===== config.mk =====
export PLATFORM = asap7
export DESIGN_NAME = wb_write_buffer
export DESIGN_NICKNAME = d
export VERILOG_FILES = /design/src/rtl/wb_write_buffer.sv
export SDC_FILE = /design/constraint.sdc
export NUM_CORES = 1
export LEC_CHECK = 0
export BUFFER_PORTS_ARGS = -buffer_cell BUFx2_ASAP7_75t_R
export CAP_MARGIN = 20
export CORE_MARGIN = 1
export CORE_UTILIZATION = 55
export CORNER = TC
export CTS_CLUSTER_DIAMETER = 40
export DETAILED_ROUTE_END_ITERATION = 16
export MAX_ROUTING_LAYER = M5
export PLACE_DENSITY = 0.82
export SKIP_CTS_REPAIR_TIMING = 1
export SLEW_MARGIN = 0
export SYNTH_ARGS = -nofsm -noshare
export SYNTH_HDL_FRONTEND = slang
export SYNTH_SLANG_ARGS = --single-unit
export TNS_END_PERCENT = 5

===== constraint.sdc =====
# times in ps, capacitances in fF
create_clock -name clock -period 445 [get_ports clock]
set_input_delay 22.25 -clock clock [delete_from_list [all_inputs] [get_ports clock]]
set_output_delay 22.25 -clock clock [all_outputs]
set_load 1 [all_outputs]

===== src/rtl/wb_write_buffer.sv =====
// Register write-back buffer: 4-entry FIFO fed by the EX and MEM stages,
// drained one entry per cycle into a registered register-file write port,
// with four combinational forwarding lookups into the pending writes.
// Build option: define WB_FORWARD_EN to include the forwarding logic;
// without it every fwdN_hit/fwdN_data output is tied to zero.
module wb_write_buffer (
  input  logic        clock,
  input  logic        reset_n,
  input  logic        ex_valid,
  input  logic [3:0]  ex_addr,
  input  logic [31:0] ex_data,
  input  logic        mem_valid,
  input  logic [3:0]  mem_addr,
  input  logic [31:0] mem_data,
  input  logic        freeze,
  input  logic [3:0]  src1_add,
  input  logic [3:0]  src2_add,
  input  logic [3:0]  src3_add,
  input  logic [3:0]  dest_add,
  output logic        fwd1_hit,
  output logic [31:0] fwd1_data,
  output logic        fwd2_hit,
  output logic [31:0] fwd2_data,
  output logic        fwd3_hit,
  output logic [31:0] fwd3_data,
  output logic        fwd4_hit,
  output logic [31:0] fwd4_data,
  output logic        write,
  output logic [3:0]  write_back_address,
  output logic [31:0] data_write,
  output logic        stall,
  output logic        overflow,
  output logic [2:0]  count
);

  logic [3:0]  fifo_addr_q [4];
  logic [3:0]  fifo_addr_d [4];
  logic [31:0] fifo_data_q [4];
  logic [31:0] fifo_data_d [4];
  logic [1:0]  head_q, head_d, tail_q, tail_d;
  logic [2:0]  count_q, count_d;
  logic        write_q, write_d;
  logic [3:0]  wb_addr_q, wb_addr_d;
  logic [31:0] wb_data_q, wb_data_d;
  logic        overflow_q, overflow_d;

  logic        pop, mem_acc, ex_acc;
  logic [2:0]  free_slots;
  logic [1:0]  ex_slot;

  // Admission (MEM first, EX only if a second slot is free), drain and next state
  always_comb begin
    pop        = (count_q != 3'd0) && !freeze;
    // A pop releases its slot on the same edge, so it counts as free space.
    free_slots = 3'd4 - count_q + {2'b00, pop};
    mem_acc    = mem_valid && (free_slots != 3'd0);
    ex_acc     = ex_valid && (free_slots > {2'b00, mem_acc});
    ex_slot    = mem_acc ? (tail_q + 2'd1) : tail_q;

    fifo_addr_d = fifo_addr_q;
    fifo_data_d = fifo_data_q;
    if (mem_acc) begin
      fifo_addr_d[tail_q] = mem_addr;
      fifo_data_d[tail_q] = mem_data;
    end
    if (ex_acc) begin
      fifo_addr_d[ex_slot] = ex_addr;
      fifo_data_d[ex_slot] = ex_data;
    end

    tail_d     = tail_q + {1'b0, mem_acc} + {1'b0, ex_acc};
    head_d     = head_q + {1'b0, pop};
    count_d    = count_q + {2'b00, mem_acc} + {2'b00, ex_acc} - {2'b00, pop};
    overflow_d = overflow_q | (mem_valid && !mem_acc) | (ex_valid && !ex_acc);

    write_d   = pop;
    wb_addr_d = wb_addr_q;
    wb_data_d = wb_data_q;
    if (pop) begin
      wb_addr_d = fifo_addr_q[head_q];
      wb_data_d = fifo_data_q[head_q];
    end
  end

  // State registers; reset drops queued entries and pending requests
  always_ff @(posedge clock) begin
    fifo_addr_q <= fifo_addr_d;
    fifo_data_q <= fifo_data_d;
    if (!reset_n) begin
      head_q     <= 2'd0;
      tail_q     <= 2'd0;
      count_q    <= 3'd0;
      write_q    <= 1'b0;
      wb_addr_q  <= 4'd0;
      wb_data_q  <= 32'd0;
      overflow_q <= 1'b0;
    end else begin
      head_q     <= head_d;
      tail_q     <= tail_d;
      count_q    <= count_d;
      write_q    <= write_d;
      wb_addr_q  <= wb_addr_d;
      wb_data_q  <= wb_data_d;
      overflow_q <= overflow_d;
    end
  end

`ifdef WB_FORWARD_EN
  logic [3:0]  look_add [4];
  logic [3:0]  fwd_hit;
  logic [31:0] fwd_data [4];

  // Youngest-to-oldest search of queued entries, then the write-back register
  always_comb begin
    logic       found;
    logic [1:0] slot;
    look_add[0] = src1_add;
    look_add[1] = src2_add;
    look_add[2] = src3_add;
    look_add[3] = dest_add;
    fwd_hit     = 4'd0;
    for (int p = 0; p < 4; p++) begin
      fwd_data[p] = 32'd0;
      found       = 1'b0;
      for (int i = 0; i < 4; i++) begin
        slot = tail_q - 2'(i) - 2'd1;
        if (!found && (3'(i) < count_q) && (fifo_addr_q[slot] == look_add[p])) begin
          found       = 1'b1;
          fwd_data[p] = fifo_data_q[slot];
        end
      end
      if (!found && write_q && (wb_addr_q == look_add[p])) begin
        found       = 1'b1;
        fwd_data[p] = wb_data_q;
      end
      fwd_hit[p] = found;
    end
  end

  assign fwd1_hit  = fwd_hit[0];
  assign fwd2_hit  = fwd_hit[1];
  assign fwd3_hit  = fwd_hit[2];
  assign fwd4_hit  = fwd_hit[3];
  assign fwd1_data = fwd_data[0];
  assign fwd2_data = fwd_data[1];
  assign fwd3_data = fwd_data[2];
  assign fwd4_data = fwd_data[3];
`else
  logic unused_fwd;
  assign unused_fwd = ^{src1_add, src2_add, src3_add, dest_add};
  assign fwd1_hit  = 1'b0;
  assign fwd2_hit  = 1'b0;
  assign fwd3_hit  = 1'b0;
  assign fwd4_hit  = 1'b0;
  assign fwd1_data = 32'd0;
  assign fwd2_data = 32'd0;
  assign fwd3_data = 32'd0;
  assign fwd4_data = 32'd0;
`endif

  assign write              = write_q;
  assign write_back_address = wb_addr_q;
  assign data_write         = wb_data_q;
  assign stall              = (count_q >= 3'd3);
  assign overflow           = overflow_q;
  assign count              = count_q;

endmodule


==> results.md, run 1 <==
- Outcome: completed
- Worst min path class: input pin to register
- DIE WIDTH: 18.1 um
- Number of remaining DRC errors: 0
- Cell type with the largest total area after synthesis: DFFHQNx1
- Fin Setup TNS: 0 ps
- Antenna cell count: 0
- Effective utilization at floorplan: 0.559
- Number of nets in the final layout: ~1,600
- CTS Buf Count: 17
- Number of levels the H-tree was split into: 4
- Worst hold path stage count: 4
- Logic depth of the worst register-to-register path: 6
- First-pass GRT wire length: 4.75 mm
- Area Growth Syn to Fin: 18.8%
- Full die area: 329 um^2
- Clock transition at path regs: 18 ps
- Total Routing Usage GR: 0.148
- Yosys synthesis warning count: 1
- Final critical delay including setup and external delays: 416 ps
- Final HPWL DP: between 1.5 and 2 mm
- Max rail drop VDD: 0.00615 V
- Number of buffers added on ports: 118
- I/O pin total: around 270
- WP data arrival: 488 ps
- Final worst clock skew: 6.20 ps
- Fraction of final layout cells with drive strength greater than 1: 0.372
- Count of pins over their slew limit: 0
- Detailed-routing iteration count for the pre-antenna-repair pass: 5
- Post-synthesis instance total: 1,166
- Number of vias after detailed routing: 11,800
- Clock tree from TritonCTS: done
- Final setup violation count: 0
- Post-Syn Area: 143 um^2
- Clock sink count: 189
- Die Y-Extent: approximately 18 um
- Count of maximum capacitance violations: 0
- Clock tree root driver cell: BUFx4
- Placer's final routability congestion estimate: 0.581
- Type of destination of the critical path: register
- Fraction of the yosys area taken by sequential cells: 0.385
- Worst Path Class, Setup: register to register
- Final cycle utilization of the critical path: 0.935
- Power density cells: between 15,000 and 20,000 nW/um^2
- Final Hold Vio Count: 0
- Number of distinct library cells after synthesis: 27
- Seq cells post-synth: 189
- Final routed wirelength across all metal layers: 3.48 mm
- Headroom to the max-slew limit: 0.117
- Maximum number of pins on one net before global-route repair: 89
- Clock latency at the later pin of the worst-skew pair: 86 ps
- Max FO, Critical Path: just under 90
- Remaining number of nets flagged by the antenna check after routing: 0
- Mapped Avg Cell Area: roughly 0.12 um^2
- Top-area cell type share of the netlist area: 0.385
- Number of violations reported at the end of detailed-routing iteration 0: 466
- Via count of the first global-routing pass: 9,606
- Required @ worst endpoint: approximately 520 ps
- Utilization after layout: 0.664
- Fill cell count: 1,261
- Transition at the pin with the smallest max-transition slack: approximately 280 ps
- Num rows: 59
- Grt total ovfl: 0
- Max Root-Sink Buffers: 2
- Leading post-synthesis cells by cell area: DFFHQNx1, AO221x1, BUFx2
- Leakage power: 134 nW
- Highest achievable clock rate: 2.40 GHz
- CP Launch Type: register
- Via density per instance: between 7 and 8
- RSZ-0062 raised after global routing: false
- Core ar.: 256 um^2
- Routed len/inst: 2.17 um
==> cell type report <==
class                   instances  area, um^2  area share
repair buffers                376        27.9       0.164
tie cells                     132        5.77      0.0339
flip-flops and latches        189        55.1       0.324
multi-input cells             559        62.7       0.368
clock buffers                  23        5.21      0.0306
clock inverters                 9        1.57     0.00925
well taps                     118        3.44      0.0202
inverters                     193        8.49      0.0499
==> worst max-delay path, cell delays in order, from the launching register on <==
cell	delay, ps
DFFHQNx1	83
XOR2x1	37
OA31x2	50
BUFx3	72
AND3x1	51
AO221x1	22
BUFx2	20
==> synth_stat cells <==
master    count
AND2x2       13
NOR3x1        1
BUFx6f        7
NOR3x2        2
NAND2x1      76
OR2x2         1
TIELOx1       1
OA31x2        3
AND3x1      147
AO221x1     146
AO21x1        1
DFFHQNx1    189
INVx1       190
FAx1          2
NOR2x1        4
OA21x2        2
BUFx3         7
OR3x1        39
AOI22x1       2
INVx2         3
XNOR2x2       5
OA211x2     110
AO31x2        1
BUFx2       210
OAI21x1       1
XOR2x1        1
XOR2x2        2
==> cell usage in the layout (no fill, tap or decap), drive strengths merged <==
master   instances
OA31             3
AO221          146
NOR3             3
AO31             1
NAND2           76
CKINVDC          3
AOI22            2
DFFHQN         189
AND2            13
OAI21            1
TIELO          132
FA               2
OA211          110
INV            199
XNOR2            5
OR2              1
BUF            399
XOR2             3
AND3           147
OA21             2
AO21             1
OR3             39
NOR2             4
==> power breakdown <==
part / switching (mW) / leakage (nW) / internal [mW]
Clock: 0.204 / 9.12 / 0.260
Combinational: 0.596 / 81.9 / 0.624
Sequential: 0.125 / 43.3 / 0.939
Total: 0.926 / 134 / 1.82
==> layer usage <==
layer	vias to the layer above	global-route usage	wire (um)
M1	4418	-	-
M2	6040	0.251	1080
M3	1175	0.227	1700
M4	213	0.0376	508
M5	0	0.0417	184
M6	0	-	0
M7	-	-	0
==> logic make-up (layout without fill, tap and decap cells) <==
logic type	after synthesis	in the layout	share of synthesized area
buffers and inverters	417	601	0.178
AND/OR/NAND/NOR	283	283	0.176
AO/OA/AOI/OAI	266	266	0.249
flip-flops	189	189	0.385
XOR/XNOR	8	8	0.00906
adder cells (fa/ha/maj)	2	2	0.00285
other	1	132	0.000305
==> final timing paths <==
kind,to,slack [ps],startpoint
worst min-delay path,fifo_data_q[125]$_DFF_P_,2,ex_data[29]
worst max register to register,fifo_data_q[115]$_DFF_P_,29,count[0]$_SDFF_PN0_
worst min register to register,fifo_data_q[16]$_DFF_P_,68,fifo_data_q[16]$_DFF_P_
worst max-delay path,fifo_data_q[115]$_DFF_P_,29,count[0]$_SDFF_PN0_
==> stage by stage <==
stage	hold slack [ps]	power [mW]	cells	instance area, um^2	worst slack, ps
2_1_floorplan	36.3	2.02	1297	149	28.0
3_3_place_gp	56.8	2.12	1325	146	70.8
3_5_place_dp	57.1	2.14	1325	146	65.9
4_1_cts	-36.3	2.58	1357	153	66.3
5_1_grt	-0.181	2.82	1599	170	32.5
6_report	2.27	2.75	1599	170	28.9
==> sequential cells by signal, indices dropped and copies added (netlist names) <==
signal,flops
fifo_data_q,128
data_write,32
fifo_addr_q,16
write_back_address,4
count,3
head_q,2
tail_q,2
overflow,1
write,1
Power figures use the tool's default switching activity.
==> run 2: changes to the inputs <==
--- a/config.mk
+++ b/config.mk
@@ -5,15 +5,16 @@
 export SDC_FILE = /design/constraint.sdc
 export NUM_CORES = 1
 export LEC_CHECK = 0
+export ABC_AREA = 1
 export BUFFER_PORTS_ARGS = -buffer_cell BUFx2_ASAP7_75t_R
 export CAP_MARGIN = 20
 export CORE_MARGIN = 1
-export CORE_UTILIZATION = 55
+export CORE_UTILIZATION = 57
 export CORNER = TC
 export CTS_CLUSTER_DIAMETER = 40
 export DETAILED_ROUTE_END_ITERATION = 16
 export MAX_ROUTING_LAYER = M5
-export PLACE_DENSITY = 0.82
+export PLACE_DENSITY = 0.83
 export SKIP_CTS_REPAIR_TIMING = 1
 export SLEW_MARGIN = 0
 export SYNTH_ARGS = -nofsm -noshare
==> run 2 against run 1 <==
Compared with the run above: cell area increased by 19%; total power increased by 11%; area after synthesis increased by 21%; sequential power about the same; sequential share of layout area decreased by 5.2 points; combinational power increased by 25%; wire length increased by 13%; sequential cell count unchanged; via count increased by 14%; global-route usage decreased by 0.080 points; largest cell class unchanged.
==> results.md, run 2 <==
- Top post-synthesis cells by count: NAND2x1, INVx1, AO21x1
- Max FO, Critical Path: 72 (-18%)
- Leading post-synthesis cells by cell area: DFFHQNx1, NAND2x1, AO21x1
- Area Growth Syn to Fin: 17.6%
- Logic depth of the worst register-to-register path: 12 (+6)
- Num rows: 64 (+8.5%)
- Crit-path slowest cell: DFFHQNx1
- Yosys synthesis warning count: 1 (unchanged)
- Max rail drop VDD: 0.00611 V (-0.60%)
- Number of nets in the final layout: 2,010 (+29%)
- Core ar.: 300 um^2 (+17%)
- Remaining number of nets flagged by the antenna check after routing: 0 (unchanged)
- Number of levels the H-tree was split into: 4 (unchanged)
- Crit path buf inv count: 5 (+3)
- Final Hold Vio Count: 0 (unchanged)
- Number of vias after detailed routing: 13,500 (+14%)
- I/O pin total: 267 (unchanged)
- Antenna cell count: 0 (unchanged)
- Number of remaining DRC errors: 0 (unchanged)
- Synthesized-area fraction occupied by xor and xnor cells: 0.00279 (-0.00627)
- Hold Path Sink: fifo_data_q[8]$_DFF_P_
- Logic gate share of total power: 0.502 (+0.058)
- RSZ-0062 raised after global routing: false
- Wire length on M3: 2.05 mm (+20%)
- Final routed wirelength across all metal layers: 3.92 mm (+13%)
- Top-area cell type share of the netlist area: 0.319 (-0.0656)
- Clock tree from TritonCTS: done
- Cell type group with the largest total delay on the critical path: buffers and inverters
- Type of destination of the critical path: register
- Share of total power in sequential cells: 0.351 (-0.036)
- Seq cells post-synth: 189 (unchanged)
- PnR Total Power: 3.05 mW (+11%)
- Simple-gate portion of the synthesized area: 0.283 (+0.107)
- Amount of wire on M4 after detailed routing: 430 um (-15%)
- Detailed-routing iteration count for the pre-antenna-repair pass: 4 (-1)
- Post-synthesis instance total: 1,556 (+33%)
- Number of violations reported at the end of detailed-routing iteration 0: 143 (-69%)
- Final critical delay including setup and external delays: 442 ps (+25.7 ps)
- Beginning of the worst register-to-register path: count[1]$_SDFF_PN0_
- Die Y-Extent: 19.4 um (+7.0%)
- Fraction of final layout cells with drive strength greater than 1: 0.311 (-0.0608)
- DIE WIDTH: 19.4 um (+7.0%)
- Number of buffers added on ports: 118 (unchanged)
- Via density per instance: 6.59 (-11%)
- Effective utilization at floorplan: 0.576 (+0.0177)
- Share of the synthesized area in compound gates (AO/OA/AOI/OAI): 0.227 (-0.0219)
- Top reg by flops: fifo_data_q
- Maximum number of pins on one net before global-route repair: 75 (-16%)
- Cell type with the largest total area after synthesis: DFFHQNx1
- CTS Buf Count: 17 (unchanged)
- Final worst clock skew: 7.04 ps (+0.835 ps)
- Clock tree root driver cell: BUFx4
- Transition at the pin with the smallest max-transition slack: 199 ps (-83.5 ps)
- Max FFs per register: 128 (unchanged)
- Leading cell type in the layout, fill and taps excluded: BUFx2
- Grt total ovfl: 0 (unchanged)
- Startpoint of the lowest-slack hold path: ex_data[8]
- Number of distinct library cells after synthesis: 27 (unchanged)
- Required @ worst endpoint: 517 ps (about the same)
- Full die area: 377 um^2 (+14%)
- Async set or reset register ratio after synthesis: 0 (unchanged)
- Multi-input logic area: 89.1 um^2 (+42%)
- Dominant combinational cell family by area after synthesis: simple AND/OR/NAND/NOR gates
- First-pass GRT wire length: 5.52 mm (+16%)
- Outcome: completed
- Power density cells: 15,000 nW/um^2 (-7.0%)
- Post-Syn Area: 173 um^2 (+21%)
- Clock latency at the later pin of the worst-skew pair: 87 ps (about the same)
- Headroom to the max-slew limit: 0.378 (+0.261)
- Clock network fraction of design power: 0.146 (-0.023)
- Net switching component of the power: 1.20 mW (+30%)
- Top_reg_cell synth: DFFHQNx1
- Highest metal layer used by the detailed router: M5
- WP data arrival: 514 ps (+26 ps)
- Routed len/inst: 1.91 um (-12%)
- Via count of the first global-routing pass: 11,200 (+16%)
- Final cycle utilization of the critical path: 0.993 (+0.0578)
- Final HPWL DP: 2.26 mm (+14%)
- Worst min path class: input pin to register
- Mapped Avg Cell Area: 0.111 um^2 (-9.7%)
- Area used by sequential logic in the layout: 55.1 um^2 (unchanged)
- Worst Path Class, Setup: register to register
- Longest individual stage delay on the worst path: 90 ps (+7 ps)
- Placer's final routability congestion estimate: 0.590 (+1.6%)
- CP Launch Type: register
- Total Routing Usage GR: 0.147 (-0.000797)
- RR Endpoint: fifo_addr_q[2]$_DFF_P_
- Count of maximum capacitance violations: 0 (unchanged)
- Count of pins over their slew limit: 0 (unchanged)
- Max Root-Sink Buffers: 2 (unchanged)
- Worst hold path stage count: 5 (+1)
- Commonest cells after routing, fill and taps aside: BUFx2, NAND2x1, INVx1
- Fraction of the yosys area taken by sequential cells: 0.319 (-0.0656)
- Final setup violation count: 0 (unchanged)
- Clock transition at path regs: 17 ps (about the same)
- Sequence of cells on the critical path: INVx8, NOR2x2, NAND2x2, OAI21x1, BUFx3, NOR2x2, BUFx6f, AND3x1, AOI21x1, BUFx2, NAND2x1, BUFx2
- Clock sink count: 189 (unchanged)
- Flop2flop setup slack: 3 ps (-26 ps)
- Fill cell count: 1,412 (+12%)
- Count leader, synth: NAND2x1
- Net Sw Frac: 0.394 (+0.0573)
- Fraction of the mapped netlist area in adder cells: 0.00236 (-0.000486)
- Highest achievable clock rate: 2.26 GHz (-5.8%)
- WL M2: 1.30 mm (+20%)
- Fin Setup TNS: 0 ps (unchanged)
- Leakage power: 175 nW (+30%)
- Internal power of the cells: 1.85 mW (+1.4%)
## run 2: cell count changes in the layout (fill, tap and decap cells not counted), moves of 38 or more
| cell | change |
|---|---|
| OA211x2 | -110 |
| AO221x1 | -146 |
| NAND2x1 | +163 |
| AOI21x1 | +159 |
| AO21x1 | +218 |
| BUFx2 | +43 |
| NAND2x2 | +64 |
| OR3x1 | -38 |
## run 2: power by group through the flow
stage,Clock [mW],Sequential [mW],Combinational (mW)
6_report,0.446,1.07,1.53
5_1_grt,0.460,1.08,1.61
4_1_cts,0.446,1.07,1.41
3_5_place_dp,0,1.09,1.40
3_3_place_gp,0,1.09,1.38
2_1_floorplan,0,1.07,1.28
## run 2: metal layers
metal / up-vias / track usage
M1: 5340 / -
M2: 7040 / 0.251
M3: 977 / 0.240
M4: 182 / 0.0251
M5: 0 / 0.0315
M6: 0 / -
M7: - / -
## run 2: layout make-up
cell class	count	area share
multi-input cells	906	0.439
flip-flops and latches	189	0.272
repair buffers	436	0.162
inverters	233	0.0518
tie cells	132	0.0284
clock buffers	29	0.0273
well taps	128	0.0184
clock inverters	3	0.00165
## run 2: metrics by stage
step	util	worst slack [ps]	cells	hold WS, ps	area (um^2)
2_1_floorplan	-	83.1	1687	22.7	178
3_3_place_gp	0.589	52.7	1740	54.3	177
3_5_place_dp	0.589	48.6	1740	55.1	177
4_1_cts	0.609	48.0	1772	-38.0	182
5_1_grt	0.678	2.05	2056	-0.506	203
6_report	0.678	3.22	2056	2.38	203
## run 2: worst max path at each step
stage,from,end,slack [ps],cells past startpoint
floorplan,count[0]$_SDFF_PN0_,fifo_addr_q[12]$_DFF_P_,83,11
global placement,count[0]$_SDFF_PN0_,fifo_data_q[59]$_DFF_P_,53,11
detailed placement,count[0]$_SDFF_PN0_,fifo_data_q[59]$_DFF_P_,49,11
CTS,count[0]$_SDFF_PN0_,fifo_data_q[54]$_DFF_P_,48,10
global route,count[0]$_SDFF_PN0_,fifo_data_q[47]$_DFF_P_,2,12
finish,count[1]$_SDFF_PN0_,fifo_addr_q[2]$_DFF_P_,3,12
## run 2: logic make-up after synthesis
logic type	Yosys count
xor gates and xnor gates	3
and+or+nand+nor	509
adders and majority gates	2
AOI/OAI and AO/OA	392
buffers and inverters	460
DFF	189
other	1
## run 2: worst register-to-register path, stage delays in order, from the launching register on
cell and delay, ps:
DFFHQNx1 90, INVx8 22, NOR2x2 18, NAND2x2 18
OAI21x1 24, BUFx3 40, NOR2x2 17, BUFx6f 40
AND3x1 96, AOI21x1 11, BUFx2 22, NAND2x1 12
BUFx2 18
==> run 3: changes to the inputs <==
--- a/config.mk
+++ b/config.mk
@@ -14,7 +14,7 @@
 export CTS_CLUSTER_DIAMETER = 40
 export DETAILED_ROUTE_END_ITERATION = 16
 export MAX_ROUTING_LAYER = M5
-export PLACE_DENSITY = 0.83
+export PLACE_DENSITY = 0.9
 export SKIP_CTS_REPAIR_TIMING = 1
 export SLEW_MARGIN = 0
 export SYNTH_ARGS = -nofsm -noshare
==> run 3 against run 2 <==
Compared with the run above: sequential power hardly changed; total power is 2.8% lower; critical path depth is 2 lower; sequential share of layout area is 0.55 points higher; sequential cell count stayed put; first-iteration DRC count is 73% higher; core utilization is 1.4 points lower; critical path type unchanged; highest routed layer unchanged.
==> results.md, run 3 (same netlist as run 2, synthesis figures left out) <==
- RSZ-0062 raised after global routing: false
- Core ar.: 300 um^2 (unchanged)
- Die Y-Extent: 19.4 um (unchanged)
- Wire length on M3: 2.05 mm (-0.20%)
- Power density cells: 14,900 nW/um^2 (-0.83%)
- I/O pin total: 267 (unchanged)
- Clock transition at path regs: 18 ps (about the same)
- Summed area of non-filler cells in the final layout: 199 um^2 (-2.0%)
- Worst min path class: input pin to register
- Max rail drop VDD: 0.00698 V (+14%)
- Maximum number of pins on one net before global-route repair: 77 (+2.7%)
- Fin Setup TNS: 0 ps (unchanged)
- Number of levels the H-tree was split into: 4 (unchanged)
- Transition at the pin with the smallest max-transition slack: 217 ps (+17.5 ps)
- Number of buffers added on ports: 118 (unchanged)
- Commonest cells after routing, fill and taps aside: BUFx2, NAND2x1, INVx1
- Required @ worst endpoint: 525 ps (+8 ps)
- WP data arrival: 510 ps (-4 ps)
- Total Routing Usage GR: 0.148 (+0.000883)
- Outcome: completed
- Clock tree root driver cell: BUFx4
- Leading cell type in the layout, fill and taps excluded: BUFx2
- Final HPWL DP: 2.30 mm (+1.7%)
- Top reg by flops: fifo_data_q
- Fraction of final layout cells with drive strength greater than 1: 0.289 (-0.0221)
- CP Launch Type: register
- Via density per instance: 6.70 (+1.8%)
- Amount of wire on M4 after detailed routing: 441 um (+2.6%)
- Max Root-Sink Buffers: 2 (unchanged)
- Number of remaining DRC errors: 0 (unchanged)
- Area post-placement: 176 um^2 (-0.24%)
- Count of pins over their slew limit: 0 (unchanged)
- Via count of the first global-routing pass: 11,500 (+2.8%)
- Headroom to the max-slew limit: 0.323 (-0.0548)
- DIE WIDTH: 19.4 um (unchanged)
- Fill cell count: 1,396 (-1.1%)
- Highest achievable clock rate: 2.33 GHz (+2.8%)
- CTS Buf Count: 17 (unchanged)
- Final Hold Vio Count: 0 (unchanged)
- Placer's final routability congestion estimate: 0.615 (+4.2%)
- Remaining number of nets flagged by the antenna check after routing: 0 (unchanged)
- WL M2: 1.23 mm (-4.9%)
- Num rows: 64 (unchanged)
- Area Growth Syn to Fin: 15.3%
- Flop2flop setup slack: 15 ps (+12 ps)
- Final routed wirelength across all metal layers: 3.86 mm (-1.5%)
- Type of destination of the critical path: register
- Clock tree from TritonCTS: done
- Detailed-routing iteration count for the pre-antenna-repair pass: 4 (unchanged)
- Final setup violation count: 0 (unchanged)
- Max FFs per register: 128 (unchanged)
- Clock sink count: 189 (unchanged)
- Full die area: 377 um^2 (unchanged)
- Antenna cell count: 0 (unchanged)
- Routed len/inst: 1.93 um (+1.5%)
- Effective utilization at floorplan: 0.576 (unchanged)
- Clock latency at the later pin of the worst-skew pair: 88 ps (about the same)
- Number of nets in the final layout: 1,950 (-3.0%)
- Worst Path Class, Setup: register to register
- Max FO, Critical Path: 21 (-71%)
- Final worst clock skew: 6.82 ps (-0.219 ps)
- Number of violations reported at the end of detailed-routing iteration 0: 248 (+73%)
- First-pass GRT wire length: 5.62 mm (+1.7%)
- Number of vias after detailed routing: 13,400 (-1.2%)
- Final cycle utilization of the critical path: 0.966 (-0.0267)
- Count of maximum capacitance violations: 0 (unchanged)
- Grt total ovfl: 0 (unchanged)
- Leakage power: 167 nW (-4.3%)
- Final critical delay including setup and external delays: 430 ps (-11.9 ps)
-- run 3: changes by cell type in the layout (fill, tap and decap cells not counted), moves of 2 or more --
cell	delta
INVx6	-2
BUFx4f	-7
INVx8	+2
BUFx24	-2
BUFx2	-55
CKINVDCx5p33	+3
INVx3	+2
BUFx6f	-2
BUFx3	-4
INVx5	+3
-- run 3: path summary, 6_finish.rpt --
kind,start,end,cells past startpoint
worst max register to register,count[0]$_SDFF_PN0_,fifo_data_q[45]$_DFF_P_,10
worst max-delay path,count[0]$_SDFF_PN0_,fifo_data_q[45]$_DFF_P_,10
worst min-delay path,ex_addr[2],fifo_addr_q[2]$_DFF_P_,5
worst min register to register,fifo_data_q[18]$_DFF_P_,fifo_data_q[18]$_DFF_P_,3
-- run 3: through the flow --
step / hold slack (ps) / power [mW] / util / cells / worst slack (ps)
floorplan: 22.7 / 2.35 / - / 1687 / 83.1
global placement: 53.2 / 2.46 / 0.588 / 1735 / 38.2
detailed placement: 54.7 / 2.48 / 0.588 / 1735 / 33.1
CTS: -38.1 / 2.88 / 0.609 / 1767 / 29.4
global route: 0.191 / 3.06 / 0.665 / 1996 / 4.51
finish: 1.38 / 2.97 / 0.665 / 1996 / 15.1
-- run 3: critical path, cell delays in order, from the launching register on --
cell and delay [ps]:
DFFHQNx1 80, NAND2x1 49, INVx2 18, OAI21x1 70, NOR2x2 30, OAI21x1 33, NOR2x2 38, BUFx10 45
AOI21x1 18, BUFx2 22, NAND2x1 9
-- run 3: power by group --
group	switching [mW]	total [mW]	leakage, nW	internal, mW
clock	0.215	0.413	7.52	0.198
combinational	0.868	1.48	116	0.614
sequential	0.134	1.07	43.3	0.936
-- run 3: layout make-up --
cell class | count | area, um^2 | area share
Clock buffer | 20 | 3.85 | 0.0193
Clock inverter | 12 | 2.41 | 0.0121
Inverter | 233 | 10.5 | 0.0529
Multi-Input combinational cell | 906 | 89.1 | 0.448
Sequential cell | 189 | 55.1 | 0.277
Tap cell | 128 | 3.73 | 0.0188
Tie cell | 132 | 5.77 | 0.0290
Timing Repair Buffer | 376 | 28.5 | 0.143
-- run 3: per-layer routing --
metal | share of wire | global-route usage | vias up
M1 | - | - | 5220
M2 | 0.32 | 0.245 | 6897
M3 | 0.53 | 0.246 | 1057
M4 | 0.11 | 0.0264 | 204
M5 | 0.037 | 0.0327 | 0
M6 | 0 | - | 0
M7 | 0 | - | -
